--- config.mk ---
export PLATFORM = ihp-sg13g2
export DESIGN_NAME = note_sequencer
export DESIGN_NICKNAME = d
export VERILOG_FILES = /design/src/rtl/note_sequencer.sv
export SDC_FILE = /design/constraint.sdc
export NUM_CORES = 1
export LEC_CHECK = 0
export ABC_AREA = 1
export BUFFER_PORTS_ARGS = -buffer_cell sg13g2_buf_2
export CELL_PAD_IN_SITES_DETAIL_PLACEMENT = 2
export CELL_PAD_IN_SITES_GLOBAL_PLACEMENT = 2
export CORE_MARGIN = 18
export CORE_UTILIZATION = 25
export DETAILED_ROUTE_END_ITERATION = 7
export GPL_ROUTABILITY_DRIVEN = 0
export PLACE_DENSITY = 0.61
export SYNTH_ARGS = -nofsm -noshare
export SYNTH_HDL_FRONTEND = slang
export SYNTH_SLANG_ARGS = --single-unit
--- constraint.sdc ---
create_clock -name CLK -period 2 [get_ports CLK]
set_input_delay 0.4 -clock CLK [delete_from_list [all_inputs] [get_ports CLK]]
set_output_delay 0.4 -clock CLK [all_outputs]
set_load 0.005 [all_outputs]
--- src/rtl/note_sequencer.sv ---
// note_sequencer: buffers {tone, vol, dur} notes in a FIFO and plays them
// one after another to a tone generator, counting each note's length in
// ticks of TICK_DIV clock cycles.
// Optional feature: define NOTE_SEQ_GAP_EN to insert GAP_TICKS silent ticks
// after every played note (GAP state). Without it, notes are separated only
// by the single LOAD cycle.
module note_sequencer #(
    parameter int TICK_DIV   = 1000000,
    parameter int FIFO_DEPTH = 16,
    parameter int GAP_TICKS  = 1
) (
    input  logic       CLK,
    input  logic       RST_N,
    input  logic       WR_EN,
    input  logic [5:0] WR_TONE,
    input  logic [3:0] WR_VOL,
    input  logic [7:0] WR_DUR,
    input  logic       START,
    input  logic       STOP,
    output logic [5:0] TONE,
    output logic [3:0] VOL,
    output logic       BUSY,
    output logic       FULL,
    output logic       EMPTY,
    output logic       NOTE_DONE,
    output logic       OVF
);

    localparam int AW = $clog2(FIFO_DEPTH);
    localparam int CW = AW + 1;
    localparam logic [CW-1:0] DEPTH_C    = CW'(FIFO_DEPTH);
    localparam logic [23:0]   PRESC_LAST = 24'(TICK_DIV - 1);
    localparam logic [23:0]   PRESC_NEAR = 24'(TICK_DIV - 2);

    // Reject out-of-range configurations at elaboration time
    if (TICK_DIV < 2 || TICK_DIV > 16777215) begin : g_bad_tick_div
        $error("note_sequencer: TICK_DIV out of range");
    end
    if (FIFO_DEPTH < 2 || FIFO_DEPTH > 64 || (1 << AW) != FIFO_DEPTH) begin : g_bad_depth
        $error("note_sequencer: FIFO_DEPTH must be a power of two in 2..64");
    end
    if (GAP_TICKS < 1 || GAP_TICKS > 255) begin : g_bad_gap
        $error("note_sequencer: GAP_TICKS out of range");
    end

    typedef enum logic [1:0] {
        IDLE = 2'd0,
        LOAD = 2'd1,
        PLAY = 2'd2
`ifdef NOTE_SEQ_GAP_EN
        , GAP = 2'd3
`endif
    } state_t;

    state_t state, state_next;

    logic [17:0]   mem [FIFO_DEPTH];
    logic [AW-1:0] wr_ptr, rd_ptr, rd_ptr_inc;
    logic [CW-1:0] count, count_next;
    logic          push, pop;
    logic [5:0]    head_tone;
    logic [3:0]    head_vol;
    logic [7:0]    head_dur, peek_dur;

    logic [23:0]   presc;
    logic [7:0]    rem;
    logic          seg_end;

    logic [5:0]    tone_next;
    logic [3:0]    vol_next;
    logic          done_next;

    assign {head_tone, head_vol, head_dur} = mem[rd_ptr];
    assign rd_ptr_inc = rd_ptr + AW'(1);
    assign push       = WR_EN && (count != DEPTH_C);
    assign pop        = (state == LOAD) && !STOP;
    assign count_next = count + CW'(push) - CW'(pop);
    assign seg_end    = (rem == 8'd1) && (presc == PRESC_LAST);

    // Duration of the entry that will sit at the FIFO head next cycle,
    // bypassing the write port when that entry is being written right now
    always_comb begin
        peek_dur = head_dur;
        if (pop) begin
            peek_dur = (count == CW'(1)) ? WR_DUR : mem[rd_ptr_inc][7:0];
        end else if (count == '0) begin
            peek_dur = WR_DUR;
        end
    end

    // Note storage; data only, not reset
    always_ff @(posedge CLK) begin
        if (push) begin
            mem[wr_ptr] <= {WR_TONE, WR_VOL, WR_DUR};
        end
    end

    // FIFO pointers and occupancy
    always_ff @(posedge CLK) begin
        if (!RST_N) begin
            wr_ptr <= '0;
            rd_ptr <= '0;
            count  <= '0;
        end else begin
            if (push) wr_ptr <= wr_ptr + AW'(1);
            if (pop)  rd_ptr <= rd_ptr_inc;
            count <= count_next;
        end
    end

    // FSM state register
    always_ff @(posedge CLK) begin
        if (!RST_N) state <= IDLE;
        else        state <= state_next;
    end

    // FSM next-state logic; STOP overrides everything
    always_comb begin
        state_next = state;
        case (state)
            IDLE: if (START && count != '0) state_next = LOAD;
            LOAD: begin
                if (head_dur == 8'd0) state_next = (count_next != '0) ? LOAD : IDLE;
                else                  state_next = PLAY;
            end
            PLAY: begin
`ifdef NOTE_SEQ_GAP_EN
                if (seg_end) state_next = GAP;
`else
                if (seg_end) state_next = (count_next != '0) ? LOAD : IDLE;
`endif
            end
`ifdef NOTE_SEQ_GAP_EN
            GAP:  if (seg_end) state_next = (count_next != '0) ? LOAD : IDLE;
`endif
            default: state_next = IDLE;
        endcase
        if (STOP) state_next = IDLE;
    end

    // Tick prescaler and remaining-tick counter for PLAY and GAP
    always_ff @(posedge CLK) begin
        if (!RST_N) begin
            presc <= '0;
            rem   <= '0;
        end else if (state == LOAD && state_next == PLAY) begin
            presc <= '0;
            rem   <= head_dur;
`ifdef NOTE_SEQ_GAP_EN
        end else if (state == PLAY && state_next == GAP) begin
            presc <= '0;
            rem   <= 8'(GAP_TICKS);
`endif
        end else if (state_next == state && state != IDLE && state != LOAD) begin
            if (presc == PRESC_LAST) begin
                presc <= '0;
                rem   <= rem - 8'd1;
            end else begin
                presc <= presc + 24'd1;
            end
        end
    end

    // FSM output logic: values the output registers take next cycle
    always_comb begin
        tone_next = '0;
        vol_next  = '0;
        if (state_next == PLAY) begin
            if (state == LOAD) begin
                tone_next = head_tone;
                vol_next  = head_vol;
            end else begin
                tone_next = TONE;
                vol_next  = VOL;
            end
        end
        // Pulse lands on the last PLAY cycle, or on the LOAD of a skipped note
        done_next = ((state == PLAY) && (state_next == PLAY) &&
                     (rem == 8'd1) && (presc == PRESC_NEAR)) ||
                    ((state_next == LOAD) && (peek_dur == 8'd0));
    end

    // Output registers
    always_ff @(posedge CLK) begin
        if (!RST_N) begin
            TONE      <= '0;
            VOL       <= '0;
            BUSY      <= 1'b0;
            FULL      <= 1'b0;
            EMPTY     <= 1'b1;
            NOTE_DONE <= 1'b0;
            OVF       <= 1'b0;
        end else begin
            TONE      <= tone_next;
            VOL       <= vol_next;
            BUSY      <= (state_next != IDLE);
            FULL      <= (count_next == DEPTH_C);
            EMPTY     <= (count_next == '0);
            NOTE_DONE <= done_next;
            OVF       <= OVF || (WR_EN && count == DEPTH_C);
        end
    end

endmodule

After elaboration in Yosys (flattened, before gate mapping)
Memories as Yosys holds them, arrays and structs flattened. A register that Yosys moved wholly into a read port is not among the register bits. Index checks and enable logic that the tools add are counted.

Reductions and logical operators: 29. Muxes and demuxes: 17. Div/mod/pow operators: 0. Shifts and indexed selects: 0. Equal/unequal tests: 13. Order comparisons: 0. Add/subtract/negate cells: 6. $mul: 0. Bitwise operators: 1.

Operator list (number): $eq A24 B20 Y1 const B (2); $mux W8 (6); $add A24 B1 Y24 const B (1); $mux W24 (1); $logic_not A8 Y1 (2); $logic_and A1 B1 Y1 (12); $eq A5 B5 Y1 const B (2); $logic_not A5 Y1 (2); $reduce_bool A5 Y1 (2); $add A4 B1 Y4 const B (2); $eq A8 B1 Y1 const B (1); $mux W2 (4); $mux W4 (2); $reduce_bool A2 Y1 (4); $sub A8 B1 Y8 const B (1); $pmux W2 S3 (1); $add A5 B1 Y5 (1); $eq A5 B1 Y1 const B (1); $ne A5 B5 Y1 const B (1); $sub A5 B1 Y5 (1); $eq A2 B1 Y1 const B (2); $eq A2 B2 Y1 const B (2); $reduce_and A2 Y1 (2); $mux W1 (3); 7 further kinds (8).

Bits in registers: 62. Bits in read-only memories: 0. Logic and storage cells: 80. Memories kept: 1. Output and inout port bits: 15. Bits in latches: 0. Input bits: 23. Bits in writable memories: 288.

Memories: mem (depth 16, width 18, read ports 2, clocked after memory_dff 1, write ports 1, line 57) `logic [17:0] mem [FIFO_DEPTH];`.

Logic depth before layout (Yosys ltp)
Gate-level depths: netlist of run 1.

Depth after elaboration: 14. Mapped depth: 19. Mapped depth without buffers: 17.

Worst setup path before layout of run 1
Ideal clock, no wire load.

Path type: reg2reg. Start: register with a tool-made name. End: register presc[18]. Data required time: 1.874 ns. Arrival time: 1.418 ns. Clock period less this slack: 1.544 ns. Setup slack: 0.456 ns. Buffers on the path: 5. Stages on the path, launching flop included: 18. Library setup time: 0.126 ns. Cell sequence: dfrbpq_1 -> buf_16 -> buf_8 -> buf_8 -> o21ai_1 -> nand3_1 -> nor2b_1 -> nor2_1 -> nand2_1 -> nor2_2 -> nand2_1 -> nand2_1 -> buf_8 -> inv_4 -> nor2_2 -> inv_8 -> buf_8 -> nor3_2.

RTL lines: end signal: assignment (line 159) `presc <= presc + 24'd1;`; end: declaration (line 65) `logic [23:0] presc;`.

==> results.py, run 1 <==
metrics = {
    "timing": {
        "drv_fanout": 0,
        "setup-violations-final": 0,
        "clock_skew_ns": 0.00672,
        "worst_pin_slew_ns": 0.338,
        "fmax_ghz": 0.529,
        "finalHoldViolCount": 0,
        "min_period_ns": 1.89,
        "fin_worst_hold_slack_ns": 0.287,
        "rsz0062_at_grt": "false",
        "max_slew_margin_pct": 86.5,
        "fin_crit_sh_pct": 94.6,
        "worst_slack_ns": 0.109,
        "finalMaxSlewViolations": 0,
        "tns_ns": 0,
    },
    "global_routing": {
        "top_usage_layer": "Metal2",
        "grt_usage_pct": 7.16,
        "antenna_found_initial": 0,
        "gr-total-overflow": 0,
        "grt_pass1_wl_mm": 132,
        "grt.metal4_usage_pct": 0,
        "grt_max_degree": 9,
        "first_global_vias": 17348,
        "use_metal2_pct": 17.5,
        "grt_util_metal3_pct": 11.7,
    },
    "floorplanning": {
        "die_w_um": 399,
        "start_util_pct": 25.3,
        "rows": 95,
        "nWellTaps": 0,
        "core_area_um2": 130000,
        "die_area_um2": 160000,
        "ioPinCount": 38,
        "die_h_um": 399,
    },
    "routing": {
        "antenna_left": 0,
        "route.detailed.drc": 0,
        "drtPass1Iterations": 4,
        "wl_mm": 88.0,
        "vias_per_cell": 5.70,
        "drt_iter0_markers": 538,
        "routedWlPerCell_um": 31.9,
        "vias": 15736,
    },
    "power": {
        "seqPwrFrac_pct": 56.8,
        "p_int_uw": 15000,
        "switching_share_pct": 18.6,
        "p_clk_share_pct": 35.3,
        "p_switching_uw": 3430,
        "leakage_uw": 5.77,
        "combPwrFrac_pct": 8.0,
        "irDropWorstVdd_uv": 11800,
        "p_total_uw": 18400,
        "p_per_area_nw_per_um2": 467,
    },
    "yosys": {
        "synthTopCellsByArea": "dfrbpq_1, o21ai_1, nand2_1",
        "syn_area_per_cell_um2": 15.1,
        "synth_area_leader_cell": "dfrbpq_1",
        "synth_cells": 2193,
        "netlist.area_leader.share_pct": 52.5,
        "yosys_warnings": 1,
        "ys_seq_area_share_pct": 52.5,
        "yosysUniqueCellTypes": 36,
        "synth.ff_latch_count": 354,
        "syn_area_um2": 33000,
    },
    "critical_path": {
        "crit_fanout": 8,
        "cp.required_ns": 2.16,
        "critPathKind": "register to register",
        "start_kind": "register",
        "end_kind": "register",
        "arrival_ns": 2.05,
    },
    "clock_tree": {
        "htreeDepth": 3,
        "cts_sinks": 354,
        "clockBufferDepth": 3,
        "clkTransAtPathRegs_ns": 0.03,
        "numCtsBuffers": 54,
        "clockRootBuffer": "buf_16",
        "cts_tree": "done",
        "clock_latency_ns": 0.29,
    },
    "cells_and_area": {
        "syn_to_final_growth_pct": 19.3,
        "diodes": 0,
        "drive_above_1_share_pct": 8.15,
        "fill_cells": 9286,
        "nets": 2783,
    },
    "job": {
        "cap_violations": 0,
    },
    "hold_path": {
        "hp-class": "register to register",
    },
    "placement": {
        "dp_slack_ns": -0.113,
        "portBuffers": 37,
        "hpwl_mm": 68.7,
    },
    "status": {
        "status": "completed",
    },
}
-- cells in the mapped netlist --
master	number
buf_1	111
inv_4	3
and3_1	2
nor2b_2	2
buf_16	2
nand2b_1	91
and4_1	1
nor3_1	35
o21ai_1	376
a21oi_1	132
inv_2	4
nor4_1	26
xnor2_1	15
dfrbpq_1	354
a22oi_1	8
nor3_2	4
nand2b_2	2
buf_2	33
nor2_1	89
nand4_1	15
a21o_1	8
tiehi	1
or4_1	1
buf_4	12
nor2b_1	23
inv_1	152
a21oi_2	1
inv_8	3
nand3b_1	8
nor4_2	1
buf_8	15
nor2_2	7
nand3_1	173
nand2_2	19
xor2_1	2
nand2_1	462
-- power groups by stage --
stage / Clock (uW) / Sequential (uW) / Combinational [uW]
4_1_cts: 6610 / 10500 / 1460
6_report: 6490 / 10500 / 1470
5_1_grt: 6870 / 10500 / 1670
2_1_floorplan: 0 / 10400 / 1000
3_5_place_dp: 0 / 10500 / 1450
3_3_place_gp: 0 / 10500 / 1410
-- path summary, 6_finish.rpt --
kind	startpoint	to	slack [ns]	cells after the start
setup / recovery	register	presc[9]	0.11	18
hold / removal	mem[1][9]	mem[1][9]	0.29	2
setup reg to reg	register	presc[9]	0.11	18
hold reg to reg	mem[1][9]	mem[1][9]	0.29	2
-- cell families after synthesis --
kind of cell	share of synthesized area (%)
AO/OA/AOI/OAI	14.6
XOR/XNOR	0.747
buffers and inverters	8.08
flip-flops	52.5
other	0.0220
AND/OR/NAND/NOR	24.1
-- critical path: stages, from the launching register on --
cell and delay (ns):
dfrbpq_2 0.22, buf_8 0.10, buf_2 0.10, nand2_1 0.05
o21ai_1 0.07, nand2_1 0.05, nand3_1 0.15, nor2b_1 0.12
nor2_2 0.10, nand2_2 0.07, nor2_2 0.10, nand2_2 0.06
nand2_2 0.04, buf_8 0.08, inv_4 0.03, nor2_2 0.13
buf_2 0.13, nand2b_2 0.06, nor3_1 0.08
-- metrics by stage --
| step | std cells | utilization, % | area, um^2 |
|---|---|---|---|
| floorplan | 2546 | - | 35600 |
| global placement | 2696 | 28.1 | 36600 |
| detailed placement | 2697 | 28.1 | 36600 |
| CTS | 2756 | 30.1 | 39200 |
| global route | 2762 | 30.2 | 39400 |
| finish | 2762 | 30.2 | 39400 |
-- state kept, by name (all words and copies together), names as in the netlist, 2 cells and up, named ones only --
| name | cells |
|---|---|
| VOL | 4 |
| rd_ptr | 4 |
| TONE | 6 |
| wr_ptr | 4 |
| rem | 8 |
| presc | 24 |
| mem | 288 |
| count | 5 |
| state | 2 |
-- final cells by class --
| type | count | area (um^2) | share of cell area, % |
|---|---|---|---|
| flip-flops and latches | 354 | 17300 | 44.0 |
| multi-input cells | 1503 | 13100 | 33.2 |
| repair buffers | 331 | 2850 | 7.23 |
| clock buffers | 58 | 2630 | 6.68 |
| tie cells | 354 | 2570 | 6.52 |
| inverters | 162 | 945 | 2.40 |
-- repair_timing --
action	in CTS	in global routing
setup buffers	1	7
setup endpoints to repair	37	60
pin swaps	3	2
gates resized for setup	8	27
hold buffers	0	0
-- metal layers --
metal   wire length, um  part of all wire, %
Metal5                0                    0
Metal2            48500                   55
Metal3            38800                   44
Metal4              740                 0.84
-- cell usage in the layout (no fill, tap or decap), types with 8 or more instances in the layout --
| cell type | Yosys | routed |
|---|---|---|
| a22oi_1 | 8 | 8 |
| nor3_1 | 35 | 34 |
| nand2_1 | 462 | 454 |
| inv_1 | 152 | 151 |
| nand3_1 | 173 | 173 |
| nand4_1 | 15 | 15 |
| buf_2 | 33 | 77 |
| tiehi | 1 | 354 |
| buf_1 | 111 | 227 |
| buf_4 | 12 | 17 |
| nor2_2 | 7 | 9 |
| nand2b_1 | 91 | 91 |
| nand3b_1 | 8 | 8 |
| nor4_1 | 26 | 25 |
| o21ai_1 | 376 | 376 |
| nor2_1 | 89 | 87 |
| a21oi_1 | 132 | 132 |
| nor2b_1 | 23 | 21 |
| nand2_2 | 19 | 27 |
| dfrbpq_1 | 354 | 352 |
| xnor2_1 | 15 | 15 |
| buf_16 | 2 | 59 |
| a21o_1 | 8 | 8 |
| buf_8 | 15 | 9 |
Note: power is estimated with default switching activity, not from simulation.
==> inputs of run 2 (changes only) <==
--- a/config.mk
+++ b/config.mk
@@ -10,10 +10,10 @@
 export CELL_PAD_IN_SITES_DETAIL_PLACEMENT = 2
 export CELL_PAD_IN_SITES_GLOBAL_PLACEMENT = 2
 export CORE_MARGIN = 18
-export CORE_UTILIZATION = 25
+export CORE_UTILIZATION = 41
 export DETAILED_ROUTE_END_ITERATION = 7
 export GPL_ROUTABILITY_DRIVEN = 0
-export PLACE_DENSITY = 0.61
+export PLACE_DENSITY = 0.89
 export SYNTH_ARGS = -nofsm -noshare
 export SYNTH_HDL_FRONTEND = slang
 export SYNTH_SLANG_ARGS = --single-unit
==> results.py, run 2 (synthesized netlist as in run 1, its figures left out) <==
metrics = {
    "status": {
        "status": "completed",
    },
    "clock_tree": {
        "clock_latency_ns": 0.29,
        "htreeDepth": 3,
        "cts_hold_buf": 0,
        "cts_sinks": 354,
        "clkTransAtPathRegs_ns": 0.03,
        "cts_tree": "done",
        "clockBufferDepth": 3,
        "numCtsBuffers": 54,
        "clockRootBuffer": "buf_16",
    },
    "critical_path": {
        "reg2reg_slack_ns": 0.01,
        "critPathKind": "register to register",
        "arrival_ns": 2.15,
        "start_kind": "register",
        "cp.required_ns": 2.17,
        "crit_fanout": 8,
        "end_kind": "register",
    },
    "placement": {
        "portBuffers": 37,
        "place_area_um2": 36400,
        "dp_slack_ns": -0.501,
        "hpwl_mm": 64.8,
    },
    "global_routing": {
        "grt_max_degree": 9,
        "grt_pass1_wl_mm": 135,
        "gr-total-overflow": 0,
        "grt_usage_pct": 11.3,
        "first_global_vias": 17784,
        "antenna_found_initial": 0,
    },
    "power": {
        "p_per_area_nw_per_um2": 468,
        "irDropWorstVdd_uv": 11900,
        "leakage_uw": 2.63,
    },
    "cells_and_area": {
        "final_util_pct": 49.8,
        "regArea_um2": 17300,
        "multi_input_area_um2": 13100,
        "syn_to_final_growth_pct": 19.6,
        "drive_above_1_share_pct": 8.92,
        "largest_reg_flops": 288,
        "most-common-layout-cells": "nand2_1, o21ai_1, tiehi",
        "diodes": 0,
        "fill_cells": 5120,
        "reg.largest.list": "mem (288), presc (24), rem (8)",
        "nets": 2768,
        "final_area_um2": 39500,
        "final_common_cell": "nand2_1",
        "largest-register": "mem",
    },
    "floorplanning": {
        "nWellTaps": 0,
        "rows": 74,
        "die_w_um": 320,
        "ioPinCount": 38,
        "die_area_um2": 102000,
        "start_util_pct": 41.7,
        "die_h_um": 320,
        "core_area_um2": 79200,
    },
    "routing": {
        "vias": 16973,
        "wl_metal2_mm": 51.9,
        "drtPass1Iterations": 5,
        "dr_wl_metal4_mm": 3.33,
        "routedWlPerCell_um": 32.5,
        "vias_per_cell": 6.18,
        "route.detailed.drc": 0,
        "antenna_left": 0,
        "drt_iter0_markers": 887,
        "dr_wl_metal3_mm": 34.1,
        "wl_mm": 89.3,
    },
    "timing": {
        "finalMaxSlewViolations": 0,
        "rsz0062_at_grt": "true",
        "min_period_ns": 1.99,
        "worst_slack_ns": 0.0143,
        "fmax_ghz": 0.504,
        "fin_worst_hold_slack_ns": 0.290,
        "setup-violations-final": 0,
        "fin_crit_sh_pct": 99.3,
        "clock_skew_ns": 0.0115,
        "drv_fanout": 0,
        "tns_ns": 0,
        "worst_pin_slew_ns": 0.353,
        "max_slew_margin_pct": 85.9,
        "finalHoldViolCount": 0,
    },
    "hold_path": {
        "hp-class": "register to register",
    },
    "job": {
        "cap_violations": 0,
    },
}
-- run 2: power by group --
group          total, uW  switching, uW  internal (uW)
clock               6430           2220           4210
sequential         10500            251          10200
combinational       1550            998            554
total              18500           3470          15000
-- run 2: timing repair --
action | 4_1_cts | 5_1_grt
gates cloned | 0 | 0
pin swaps | 3 | 17
resized for setup | 12 | 55
setup buffers | 2 | 16
setup endpoints to repair | 46 | 51
-- run 2: layer usage --
metal	GRT usage [%]	vias to the layer above	part of all wire, %
Metal1	-	8288	-
Metal2	31.0	8244	58
Metal3	15.4	439	38
Metal4	0.362	2	3.7
Metal5	0	-	0.0034
-- run 2: metrics by stage --
stage / std cells / power (uW)
after CTS: 2733 / 18400
final: 2747 / 18500
after global routing: 2747 / 19000
after floorplan: 2546 / 11400
after detailed placement: 2674 / 12000
after global placement: 2672 / 11900
-- run 2: area by class of cell --
| cell class | count | share of cell area, % |
|---|---|---|
| clock buffers | 58 | 6.66 |
| flip-flops and latches | 354 | 43.9 |
| repair buffers | 316 | 7.27 |
| tie cells | 354 | 6.51 |
| inverters | 162 | 2.39 |
| multi-input cells | 1503 | 33.2 |
-- run 2: final timing paths --
check,depth (start not counted),endpoint,startpoint
worst max-delay path,19,rem[0],register
worst min-delay path,2,mem[8][9],mem[8][9]
worst max register to register,19,rem[0],register
worst min register to register,2,mem[8][9],mem[8][9]
-- run 2: critical path: stages, from the launching register on --
cell and delay (ns):
dfrbpq_2 0.23, buf_16 0.11, buf_16 0.08, buf_2 0.10
nand2_1 0.07, o21ai_1 0.05, a21oi_1 0.08, nand2_1 0.04
nand2_1 0.13, nor2_2 0.09, nor2_2 0.05, nand2_1 0.05
nor2_2 0.05, nand2_2 0.04, nand2_2 0.13, buf_1 0.12
a21oi_2 0.12, buf_4 0.15, nand2_1 0.08, nor2b_1 0.08
